<file path="src/rtl/conv_pkg.sv">
// rtl/conv_pkg.sv - shared widths and output beat type for the convolution datapath
package conv_pkg;

    localparam int IO_DATA_WIDTH      = 16;
    localparam int ACCUMULATION_WIDTH = 32;
    localparam int FEATURE_MAP_WIDTH  = 1024;
    localparam int FEATURE_MAP_HEIGHT = 1024;
    localparam int OUTPUT_NB_CHANNELS = 64;
    localparam int XW                 = $clog2(FEATURE_MAP_WIDTH);
    localparam int YW                 = $clog2(FEATURE_MAP_HEIGHT);
    localparam int CW                 = $clog2(OUTPUT_NB_CHANNELS);

    // One packed output beat; word_1 carries the lowest channel of the group.
    typedef struct packed {
        logic [IO_DATA_WIDTH-1:0] word_3;
        logic [IO_DATA_WIDTH-1:0] word_2;
        logic [IO_DATA_WIDTH-1:0] word_1;
        logic [2:0]               lanes;
        logic [XW-1:0]            x;
        logic [YW-1:0]            y;
        logic [CW-1:0]            ch;
    } out_beat_t;

endpackage

</file>
<file path="src/rtl/osb_fifo.sv">
// rtl/osb_fifo.sv - beat FIFO with a registered head word
module osb_fifo
    import conv_pkg::*;
#(
    parameter int DEPTH = 4
) (
    input  logic      clk,
    input  logic      rst_n,
    input  logic      push,
    input  out_beat_t push_data,
    input  logic      pop,
    output logic      full,
    output logic      empty,
    output out_beat_t head
);

    localparam int            AW      = (DEPTH > 1) ? $clog2(DEPTH) : 1;
    localparam int            NW      = $clog2(DEPTH + 1);
    localparam logic [NW-1:0] DEPTH_N = NW'(DEPTH);

    out_beat_t     mem [DEPTH];
    logic [AW-1:0] wr_ptr;
    logic [AW-1:0] rd_ptr;
    logic [NW-1:0] mem_count;
    logic [NW-1:0] occupancy;
    logic          head_valid;
    logic          load;

    // The head register counts toward occupancy, so DEPTH beats in total
    // (array plus head) make the FIFO full.
    always_comb begin
        load      = (mem_count != '0) && (!head_valid || pop);
        occupancy = mem_count + NW'(head_valid);
        full      = (occupancy == DEPTH_N);
        empty     = !head_valid;
    end

    // Storage array: entries are only read after being written, no reset needed.
    always_ff @(posedge clk) begin
        if (push) begin
            mem[wr_ptr] <= push_data;
        end
    end

    // Pointers, array count and head register; head refills on the pop edge.
    always_ff @(posedge clk or negedge rst_n) begin
        if (!rst_n) begin
            wr_ptr     <= '0;
            rd_ptr     <= '0;
            mem_count  <= '0;
            head_valid <= 1'b0;
            head       <= '0;
        end else begin
            if (push) begin
                wr_ptr <= wr_ptr + 1'b1;
            end
            if (load) begin
                rd_ptr     <= rd_ptr + 1'b1;
                head       <= mem[rd_ptr];
                head_valid <= 1'b1;
            end else if (pop) begin
                head_valid <= 1'b0;
            end
            mem_count <= mem_count + NW'(push) - NW'(load);
        end
    end

endmodule

</file>
<file path="src/rtl/output_stage_buffer.sv">
// rtl/output_stage_buffer.sv - requantize, pack and buffer conv results; OUTPUT_STAGE_BUFFER_SATURATE_EN selects clamping
module output_stage_buffer
    import conv_pkg::*;
#(
    parameter int REQ_SHIFT  = 8,
    parameter int FIFO_DEPTH = 4
) (
    input  logic                          clk,
    input  logic                          arst_n_in,
    input  logic                          in_valid,
    output logic                          in_ready,
    input  logic [ACCUMULATION_WIDTH-1:0] in_data,
    input  logic [XW-1:0]                 in_x,
    input  logic [YW-1:0]                 in_y,
    input  logic [CW-1:0]                 in_ch,
    input  logic                          in_last,
    output logic                          output_valid,
    input  logic                          output_ready,
    output logic [IO_DATA_WIDTH-1:0]      out_1,
    output logic [IO_DATA_WIDTH-1:0]      out_2,
    output logic [IO_DATA_WIDTH-1:0]      out_3,
    output logic [2:0]                    out_lanes,
    output logic [XW-1:0]                 output_x,
    output logic [YW-1:0]                 output_y,
    output logic [CW-1:0]                 output_ch,
    output logic                          driving_cons
);

    logic                     accept;
    logic                     close;
    logic                     fifo_full;
    logic                     fifo_empty;
    logic [IO_DATA_WIDTH-1:0] q;
    logic [1:0]               lane_count;
    logic [IO_DATA_WIDTH-1:0] word_1_q;
    logic [IO_DATA_WIDTH-1:0] word_2_q;
    logic [XW-1:0]            beat_x;
    logic [YW-1:0]            beat_y;
    logic [CW-1:0]            beat_ch;
    out_beat_t                beat;
    out_beat_t                head;

    assign in_ready = !fifo_full;
    assign accept   = in_valid && in_ready;

`ifdef OUTPUT_STAGE_BUFFER_SATURATE_EN
    localparam logic signed [ACCUMULATION_WIDTH-1:0] Q_MAX =
        ACCUMULATION_WIDTH'(2 ** (IO_DATA_WIDTH - 1) - 1);
    localparam logic signed [ACCUMULATION_WIDTH-1:0] Q_MIN = ~Q_MAX;

    logic signed [ACCUMULATION_WIDTH-1:0] shifted;

    // Floor shift, then clamp to the signed output word range.
    always_comb begin
        shifted = $signed(in_data) >>> REQ_SHIFT;
        if (shifted > Q_MAX) begin
            q = Q_MAX[IO_DATA_WIDTH-1:0];
        end else if (shifted < Q_MIN) begin
            q = Q_MIN[IO_DATA_WIDTH-1:0];
        end else begin
            q = shifted[IO_DATA_WIDTH-1:0];
        end
    end
`else
    // Floor shift, then keep the low word bits (two's-complement wrap).
    always_comb begin
        q = IO_DATA_WIDTH'($signed(in_data) >>> REQ_SHIFT);
    end
`endif

    // Assemble the beat that would be pushed if this accept closes it; the
    // third lane never needs a register because filling it always closes.
    always_comb begin
        beat  = '0;
        close = accept && (in_last || (lane_count == 2'd2));
        case (lane_count)
            2'd0: begin
                beat.word_1 = q;
                beat.lanes  = 3'b001;
                beat.x      = in_x;
                beat.y      = in_y;
                beat.ch     = in_ch;
            end
            2'd1: begin
                beat.word_1 = word_1_q;
                beat.word_2 = q;
                beat.lanes  = 3'b011;
                beat.x      = beat_x;
                beat.y      = beat_y;
                beat.ch     = beat_ch;
            end
            default: begin
                beat.word_1 = word_1_q;
                beat.word_2 = word_2_q;
                beat.word_3 = q;
                beat.lanes  = 3'b111;
                beat.x      = beat_x;
                beat.y      = beat_y;
                beat.ch     = beat_ch;
            end
        endcase
    end

    // Lane counter and partial-beat registers; coordinates latch on lane 1.
    always_ff @(posedge clk or negedge arst_n_in) begin
        if (!arst_n_in) begin
            lane_count <= 2'd0;
            word_1_q   <= '0;
            word_2_q   <= '0;
            beat_x     <= '0;
            beat_y     <= '0;
            beat_ch    <= '0;
        end else if (accept) begin
            if (close) begin
                lane_count <= 2'd0;
            end else begin
                lane_count <= lane_count + 2'd1;
                if (lane_count == 2'd0) begin
                    word_1_q <= q;
                    beat_x   <= in_x;
                    beat_y   <= in_y;
                    beat_ch  <= in_ch;
                end else begin
                    word_2_q <= q;
                end
            end
        end
    end

    osb_fifo #(
        .DEPTH (FIFO_DEPTH)
    ) u_fifo (
        .clk       (clk),
        .rst_n     (arst_n_in),
        .push      (close),
        .push_data (beat),
        .pop       (output_valid && output_ready),
        .full      (fifo_full),
        .empty     (fifo_empty),
        .head      (head)
    );

    assign output_valid = !fifo_empty;
    assign driving_cons = output_valid;
    assign out_1        = head.word_1;
    assign out_2        = head.word_2;
    assign out_3        = head.word_3;
    assign out_lanes    = head.lanes;
    assign output_x     = head.x;
    assign output_y     = head.y;
    assign output_ch    = head.ch;

endmodule
</file>
<file path="config.mk">
export PLATFORM = asap7
export DESIGN_NAME = output_stage_buffer
export DESIGN_NICKNAME = d
export VERILOG_FILES = /design/src/rtl/conv_pkg.sv /design/src/rtl/osb_fifo.sv /design/src/rtl/output_stage_buffer.sv
export SDC_FILE = /design/constraint.sdc
export NUM_CORES = 1
export LEC_CHECK = 0
export BUFFER_PORTS_ARGS = -buffer_cell BUFx2_ASAP7_75t_R
export CAP_MARGIN = 20
export CELL_PAD_IN_SITES_DETAIL_PLACEMENT = 1
export CELL_PAD_IN_SITES_GLOBAL_PLACEMENT = 1
export CORE_MARGIN = 1.5
export CORE_UTILIZATION = 53
export CORNER = WC
export DETAILED_ROUTE_END_ITERATION = 8
export HOLD_SLACK_MARGIN = 8.0
export PLACE_DENSITY = 0.95
export SLEW_MARGIN = 20
export SYNTH_ARGS = -nofsm -noshare
export SYNTH_HDL_FRONTEND = slang
export SYNTH_SLANG_ARGS = --single-unit
export TNS_END_PERCENT = 10
</file>
<file path="constraint.sdc">
# times in ps, capacitances in fF
create_clock -name clk -period 1310 [get_ports clk]
set_input_delay 262 -clock clk [delete_from_list [all_inputs] [get_ports clk]]
set_output_delay 262 -clock clk [all_outputs]
set_load 0.5 [all_outputs]
</file>
==> results of run 1 <==
## layout make-up
cell class	count	area share (%)
Multi-Input combinational cell	1373	41.3
Clock inverter	7	0.208
Sequential cell	449	43.5
Tap cell	176	1.56
Inverter	284	3.79
Tie cell	145	1.92
Timing Repair Buffer	173	4.80
Clock buffer	39	2.90
## per-stage QoR
step | cells | power, mW | utilization [%]
2_1_floorplan | 2438 | 1.42 | -
3_3_place_gp | 2584 | 1.51 | 55.2
3_5_place_dp | 2584 | 1.54 | 55.2
4_1_cts | 2630 | 1.76 | 57.0
5_1_grt | 2646 | 1.84 | 57.6
6_report | 2646 | 1.78 | 57.6
## synth_stat cells (2+ instances only)
master | n | share of area (%)
OAI21x1 | 43 | 1.6
BUFx3 | 20 | 0.57
BUFx6f | 11 | 0.52
NOR2x1 | 21 | 0.60
AOI21x1 | 83 | 3.1
DFFASRHQNx1 | 145 | 18
OA211x2 | 152 | 5.8
OR2x2 | 2 | 0.057
OA21x2 | 343 | 11
XNOR2x2 | 7 | 0.36
NOR3x1 | 10 | 0.52
AO21x1 | 121 | 3.4
OR4x1 | 5 | 0.17
AND3x1 | 101 | 2.9
OR3x1 | 98 | 2.8
BUFx12f | 5 | 0.43
BUFx4f | 5 | 0.19
AND4x2 | 2 | 0.076
OR5x1 | 2 | 0.076
AND2x2 | 32 | 0.91
NAND2x1 | 328 | 9.3
DFFHQNx1 | 304 | 29
OAI22x1 | 16 | 0.76
NAND2x2 | 2 | 0.095
BUFx2 | 146 | 3.5
INVx1 | 282 | 4.0
## critical path, delay by kind of cell, from the launching register on
| kind | cells | cell delay [ps] |
|---|---|---|
| buffers and inverters | 4 | 331 |
| AOI/OAI and AO/OA | 2 | 87 |
| DFF | 1 | 143 |
| and+or+nand+nor | 2 | 144 |
## cell families after synthesis
logic type | synth area share [%]
other | 0.0142
adders and majority gates | 0.0662
AOI/OAI and AO/OA | 26.1
xor gates and xnor gates | 0.364
buffers and inverters | 9.20
DFF | 46.6
and+or+nand+nor | 17.7
## layer usage
metal	part of all wire [%]	track usage (%)	vias to the layer above	routed length [um]
M7	0	0	-	0
M6	0	0	0	0
M5	2.0	1.56	2	150
M4	11	2.10	146	770
M3	54	26.1	1363	3920
M2	34	25.8	12134	2480
M1	-	-	7754	-
## sequential cells by signal, indices dropped and copies added (netlist names), 3 cells and up
name and flops:
word_2_q 16, beat_x 10, beat_ch 6, u_fifo.head 77, u_fifo.mem_count 3, word_1_q 16
u_fifo.mem 304, beat_y 10
## final timing paths
path	end	slack, ps	depth (start not counted)
worst max-delay path	u_fifo.mem[3][46]	539	8
max in group asynchronous	beat_y[5]	970	2
worst min register to register	u_fifo.mem[1][60]	79	1
worst min-delay path	u_fifo.mem[1][60]	79	1
min in group asynchronous	u_fifo.head[26]	136	1
worst max register to register	u_fifo.mem[3][46]	539	8
## where the power goes
group          internal, mW  total [mW]  switching, mW  leakage, nW
clock                 0.121       0.233          0.112          213
sequential            0.601       0.706          0.104         1350
combinational         0.427       0.843          0.414         1840
total                  1.15        1.78          0.629         3400
## cells in the final DEF, fill, tap and decap left out, types with 3 or more instances in the layout
master	instances
AND2x2	32
AND3x1	101
AO21x1	121
AOI21x1	83
BUFx10	8
BUFx16f	25
BUFx2	142
BUFx3	5
BUFx4f	6
BUFx5	10
BUFx6f	9
BUFx8	5
DFFASRHQNx1	145
DFFHQNx1	304
INVx1	280
INVx2	3
INVx3	4
NAND2x1	328
NOR2x1	21
NOR3x1	10
OA211x2	152
OA21x2	343
OAI21x1	43
OAI22x1	16
OR3x1	98
OR4x1	5
TIEHIx1	145
XNOR2x2	7
==> reports/results.ini, run 1 <==
[route]
first_pass_iters=4
antenna_left=0
wirelength_um=7320
drc_errors=0
wl_per_cell_um=2.77
vias_per_cell=8.09
vias=21399
drt_iter0_markers=523

[floorplan]
coreArea_um2=572
rows=88
die-width_um=27.1
ios=143
die-area_um2=735
die_y_um=27.1
initial_core_util_pct=53.9

[timing]
tightest_slew_ps=274
rsz0062_at_grt=no
setup_viol=0
drv_slew=0
hold_viol_final=0
timing.clock.skew_ps=16.3
period_share_pct=58.8
relSlewSlack_pct=14.5
hold_slack_ps=79.3
final.setup.worst_slack_ps=539
fmax_mhz=1300
fin_crit_ps=771
fin_setup_tns_ps=0

[layout]
layout.nets=2515
fill_cells=3928
antenna_cells=0
fin_area_um2=330
final_layout_size_suffix_gt1_share_pct=31.0
multi_input_area_um2=136
syn_to_final_growth_pct=7.02
seqCellArea_um2=144

[power]
pwr_density_cell_nw_per_um2=5400
ir_drop_uv=2520
leakagePower_nw=3400

[synth]
synth-seq-area-share_pct=46.6
netlist_area_um2=308
yosys_warnings=1
synth-main-ff-cell=DFFHQNx1
async_reset_ff_share_pct=32.3
syn_inst=2294
ys_types=34
syn_area_per_cell_um2=0.134
ys_ff_latch=449

[place]
place.gp.congestion=0.545
hpwl_um=4460
dpl_worst_slack_ps=517
placed_area_um2=316
io_buffers=126

[grt]
grt_pass1_wl_um=11100
grt_pass1_vias=20593
grt_max_degree=91
grt_overflow_total=0
track_usage_pct=11.5

[critical_path]
cp-end-kind=flop
worstSetupPathType=reg -> reg
max_stage_delay_ps=143
worstPathMaxFanout=56
cp-startpoint=lane_count[1]
startpoint_type=flop
critical_path.cell_chain=INVx2 -> BUFx6f -> AOI21x1 -> OR5x1 -> BUFx5 -> NOR2x2 -> BUFx2 -> OA21x2
worst_ep_required_time_ps=1421
cp.arrival_ps=881
reg2reg_from=lane_count[1]
crit_slowest_cell=DFFASRHQNx1

[run_status]
status=finished clean

[cts]
cts.sinks=449
cts_buffer_depth=3
path_clk_slew_ps=25
postCtsHoldBufs=0
cts_made_buffers=25
cts-root-buf=BUFx8
post-cts-setup-buffers=0
htree_levels=1
cts_tree=built
cts.repair.resized=0
clkLatencyLatePin_ps=140

[min_path]
hp-class=reg -> reg
hp-start=u_fifo.mem[1][60]

[job]
cap_violations=0

Power figures use the tool's default switching activity.
==> run 2, diff against run 1 <==
--- a/config.mk
+++ b/config.mk
@@ -10,11 +10,11 @@
 export CELL_PAD_IN_SITES_DETAIL_PLACEMENT = 1
 export CELL_PAD_IN_SITES_GLOBAL_PLACEMENT = 1
 export CORE_MARGIN = 1.5
-export CORE_UTILIZATION = 53
+export CORE_UTILIZATION = 45
 export CORNER = WC
 export DETAILED_ROUTE_END_ITERATION = 8
 export HOLD_SLACK_MARGIN = 8.0
-export PLACE_DENSITY = 0.95
+export PLACE_DENSITY = 0.91
 export SLEW_MARGIN = 20
 export SYNTH_ARGS = -nofsm -noshare
 export SYNTH_HDL_FRONTEND = slang
==> constraint.sdc (replaced) <==
# times in ps, capacitances in fF
create_clock -name clk -period 680 [get_ports clk]
set_input_delay 136 -clock clk [delete_from_list [all_inputs] [get_ports clk]]
set_output_delay 136 -clock clk [all_outputs]
set_load 0.5 [all_outputs]
==> reports/results.ini, run 2 (synthesis gave the netlist of run 1 again) <==
[floorplan]
initial_core_util_pct=45.5  ; -8.4 points
coreArea_um2=677  ; +18%
die-width_um=29.2  ; +7.6%
rows=96  ; +9.1%
die_y_um=29.2  ; +7.6%
ios=143  ; unchanged
die-area_um2=851  ; +16%

[layout]
fin_area_um2=332  ; +0.67%
layout_commonest_cell=OA21x2
syn_to_final_growth_pct=7.73
final_cell_count_no_fill=2710  ; +2.4%
final_layout_size_suffix_gt1_share_pct=31.0  ; about the same
largest_register_ffs=304  ; unchanged
max_flop_register=u_fifo.mem
layout.nets=2514  ; -0.040%
antenna_cells=0  ; unchanged
mostFrequentLayoutCells=OA21x2, NAND2x1, DFFHQNx1
reg_top3=u_fifo.mem: 304 flops, u_fifo.head: 77 flops
post-route-util_pct=49.0  ; -8.6 points

[timing]
tightest_slew_ps=251  ; -22.6 ps
period_share_pct=87.5
rsz0062_at_grt=no
relSlewSlack_pct=21.5  ; +7.1 points
fin_setup_tns_ps=0  ; unchanged
setup_viol=0  ; unchanged
drv_slew=0  ; unchanged
fmax_mhz=1680
timing.clock.skew_ps=16.4  ; +0.0948 ps
hold_viol_final=0  ; unchanged
fin_crit_ps=595

[cts]
path_clk_slew_ps=25  ; about the same
cts_tree=built
cts.sinks=449  ; unchanged
cts_buffer_depth=3  ; unchanged
clkLatencyLatePin_ps=140  ; about the same
htree_levels=1  ; unchanged
cts-root-buf=BUFx8
cts_made_buffers=25  ; unchanged

[critical_path]
reg2reg_from=u_fifo.mem_count[1]
r2r_slack_ps=96  ; -444 ps
crit_slowest_cell=DFFASRHQNx1
path_delay_family=flip-flops
worst_ep_required_time_ps=544  ; -877 ps
worstPathMaxFanout=6  ; -89%
cp.arrival_ps=459  ; -422 ps
endpoint=in_ready
cp.depth=4  ; -4
startpoint_type=flop
regToRegEndpoint=u_fifo.mem[3][70]
max_stage_delay_ps=125  ; -18 ps
reg2regPathDepth=6  ; -2
worstSetupPathType=reg -> out
cp-end-kind=output port
critical_path.cell_chain=INVx1 -> OR4x1 -> AND2x2 -> BUFx2
crit_buf_inv=2  ; -2
cp-startpoint=u_fifo.mem_count[1]

[power]
ir_drop_uv=5900  ; +130%
leakagePower_nw=3390  ; about the same
pwr_density_cell_nw_per_um2=10400  ; +92%

[route]
vias_per_cell=7.82  ; -3.3%
drc_errors=0  ; unchanged
wirelength_um=7120  ; -2.7%
drt_iter0_markers=523  ; unchanged
first_pass_iters=4  ; unchanged
antenna_left=0  ; unchanged
vias=21195  ; -0.95%
wl_per_cell_um=2.63  ; -5.0%

[job]
cap_violations=0  ; unchanged

[place]
placed_area_um2=319  ; +0.89%
dpl.cell_count=2655  ; +2.7%
place.gp.congestion=0.551  ; +1.1%
hpwl_um=4470  ; about the same
io_buffers=126  ; unchanged

[grt]
grt_pass1_wl_um=10900  ; -1.9%
grt_pass1_vias=20015  ; -2.8%
track_usage_pct=9.73  ; -1.8 points
grt_max_degree=93  ; +2.2%
grt_overflow_total=0  ; unchanged

[min_path]
hp-class=in -> async

[run_status]
status=finished clean

run 2: what timing repair did:
action | in CTS | in global routing
resized for setup | 0 | 0
setup buffers | 0 | 0
hold buffers | 1 | 0
hold endpoints to repair | 2 | 0
run 2: cell type report:
class	instances	area (um2)
inverter	284	12.5
clock buffer	41	10.7
tie	145	6.34
multi-input combinational	1373	136
tap	241	7.03
clock inverter	5	0.437
timing repair buffer	172	15.2
fill	4274	345
sequential	449	144
run 2: worst min path at each step:
| stage | start | to | slack [ps] | depth (start not counted) |
|---|---|---|---|---|
| after floorplan | u_fifo.mem[1][64] | u_fifo.mem[1][64] | 77 | 1 |
| after global placement | u_fifo.mem[1][75] | u_fifo.mem[1][75] | 79 | 1 |
| after detailed placement | u_fifo.mem[1][13] | u_fifo.mem[1][13] | 80 | 1 |
| after CTS | in_data[23] | word_2_q[15] | 30 | 2 |
| after global routing | in_data[23] | word_2_q[15] | 25 | 2 |
| final | arst_n_in | u_fifo.head[26] | 32 | 2 |
run 2: layer usage:
| layer | wire (um) | track usage [%] |
|---|---|---|
| M2 | 2550 | 22.6 |
| M3 | 3680 | 21.3 |
| M4 | 739 | 1.86 |
| M5 | 143 | 1.30 |
| M6 | 7 | 0 |
| M7 | 0 | 0 |
run 2: power breakdown:
group	switching [mW]	internal [mW]	total, mW
combinational	0.789	0.820	1.61
sequential	0.193	1.16	1.35
clock	0.213	0.262	0.475
total	1.20	2.24	3.44
run 2: through the flow:
step | setup WS [ps] | hold WS [ps] | power [mW]
after detailed placement | 118 | 79.8 | 2.96
after CTS | 81.3 | 30.3 | 3.42
after global placement | 134 | 78.9 | 2.91
after floorplan | 203 | 77.0 | 2.73
after global routing | 62.8 | 25.4 | 3.56
final | 84.9 | 32.2 | 3.44
==> run 3, diff against run 2 <==
--- a/config.mk
+++ b/config.mk
@@ -14,7 +14,7 @@
 export CORNER = WC
 export DETAILED_ROUTE_END_ITERATION = 8
 export HOLD_SLACK_MARGIN = 8.0
-export PLACE_DENSITY = 0.91
+export PLACE_DENSITY = 0.76
 export SLEW_MARGIN = 20
 export SYNTH_ARGS = -nofsm -noshare
 export SYNTH_HDL_FRONTEND = slang
==> reports/results.ini, run 3 (synthesis gave the netlist of run 1 again) <==
[floorplan]
die_y_um=29.2  ; unchanged
rows=96  ; unchanged
die-width_um=29.2  ; unchanged
coreArea_um2=677  ; unchanged
die-area_um2=851  ; unchanged
initial_core_util_pct=45.5  ; unchanged
ios=143  ; unchanged

[grt]
grt_pass1_vias=20245  ; +1.1%
grt_overflow_total=0  ; unchanged
grt_max_degree=97  ; +4.3%
track_usage_pct=9.92  ; +0.20 points
grt_pass1_wl_um=11100  ; +1.7%

[layout]
layout.nets=2523  ; +0.36%
largest_register_ffs=304  ; unchanged
layout_commonest_cell=OA21x2
final_layout_size_suffix_gt1_share_pct=31.3  ; +0.28 points
mostFrequentLayoutCells=OA21x2, NAND2x1, DFFHQNx1
syn_to_final_growth_pct=8.17
reg_top3=u_fifo.mem: 304 flops, u_fifo.head: 77 flops
max_flop_register=u_fifo.mem
antenna_cells=0  ; unchanged

[critical_path]
worstSetupPathType=reg -> out
cp-end-kind=output port
cp.arrival_ps=457  ; -2 ps
startpoint_type=flop
worst_ep_required_time_ps=544  ; about the same
worstPathMaxFanout=6  ; unchanged

[timing]
drv_slew=0  ; unchanged
setup_viol=0  ; unchanged
hold_viol_final=0  ; unchanged
fin_setup_tns_ps=0  ; unchanged
rsz0062_at_grt=no
timing.clock.skew_ps=17.2  ; +0.804 ps
final.setup.worst_slack_ps=86.9  ; +2.07 ps
relSlewSlack_pct=27.2  ; +5.7 points
tightest_slew_ps=233  ; -18.1 ps
fmax_mhz=1690  ; +0.35%
period_share_pct=87.2  ; -0.30 points
fin_crit_ps=593  ; -2.07 ps

[power]
p_total_mw=3.46  ; +0.67%
ir_drop_uv=4710  ; -20%
pwr_density_cell_nw_per_um2=10400  ; +0.26%
leakagePower_nw=3420  ; +0.77%

[route]
antenna_left=0  ; unchanged
drt_iter0_markers=416  ; -20%
wl_per_cell_um=2.65  ; +0.95%
vias_per_cell=7.75  ; -0.97%
wirelength_um=7220  ; +1.3%
first_pass_iters=4  ; unchanged
drc_errors=0  ; unchanged
vias=21067  ; -0.60%

[place]
io_buffers=126  ; unchanged
dpl_worst_slack_ps=134  ; +15.1 ps
place.gp.congestion=0.539  ; -2.1%
hpwl_um=4460  ; -0.23%

[cts]
cts-root-buf=BUFx8
cts.repair.resized=0  ; unchanged
cts_buffer_depth=3  ; unchanged
clkLatencyLatePin_ps=142  ; +2 ps
post-cts-setup-buffers=0  ; unchanged
htree_levels=1  ; unchanged
cts_tree=built
postCtsHoldBufs=0  ; -1
cts_made_buffers=26  ; +4.0%
path_clk_slew_ps=26  ; about the same
cts.sinks=449  ; unchanged

[job]
cap_violations=0  ; unchanged

[run_status]
status=finished clean

[min_path]
hp-class=in -> async

-- run 3: cell types whose count changed in the layout (fill, tap and decap cells not counted), sizes merged --
cell | previous run | this run
INV | 289 | 290
BUF | 213 | 222
-- run 3: where the power goes --
group	switching [mW]	total, mW	internal [mW]
logic	0.787	1.61	0.823
clock network	0.217	0.499	0.281
registers	0.192	1.35	1.16
-- run 3: metal layers --
metal	wire (um)	share of wire, %	track usage, %	up-vias
M2	2800	39	23.7	12148
M6	0	0	0	0
M4	605	8.4	1.44	114
M1	-	-	-	7771
M3	3680	51	21.5	1034
M5	134	1.9	1.34	0
M7	0	0	0	-
-- run 3: layout make-up --
class | instances | area (um2)
clock buffer | 42 | 11.4
timing repair buffer | 180 | 15.8
clock inverter | 6 | 0.467
tap | 241 | 7.03
inverter | 284 | 12.5
sequential | 449 | 144
tie | 145 | 6.34
multi-input combinational | 1373 | 136
fill | 4320 | 344
-- run 3: worst paths after layout --
| path | from | to | slack [ps] | cells past startpoint |
|---|---|---|---|---|
| max | u_fifo.mem_count[1] | in_ready | 87 | 4 |
| min | arst_n_in | u_fifo.head[42] | 16 | 1 |
| max reg2reg | u_fifo.mem_count[1] | u_fifo.mem[1][53] | 114 | 6 |
| min reg2reg | u_fifo.mem[1][24] | u_fifo.mem[1][24] | 79 | 1 |
| max in group asynchronous | arst_n_in | beat_ch[2] | 479 | 2 |
| min in group clk | in_data[21] | word_2_q[13] | 35 | 2 |
-- run 3: through the flow --
step	hold slack [ps]	instances	utilization (%)	cell area (um2)
after floorplan	77.0	2438	-	314
after global placement	78.9	2664	47.2	320
after detailed placement	79.9	2666	47.2	320
after CTS	12.5	2714	49.0	332
after global routing	12.4	2720	49.2	333
final	16.3	2720	49.2	333
-- run 3: critical path, cell delays in order, from the launching register on --
cell         delay, ps
DFFASRHQNx1        123
INVx1               39
OR4x1               80
AND2x2              44
BUFx2               29
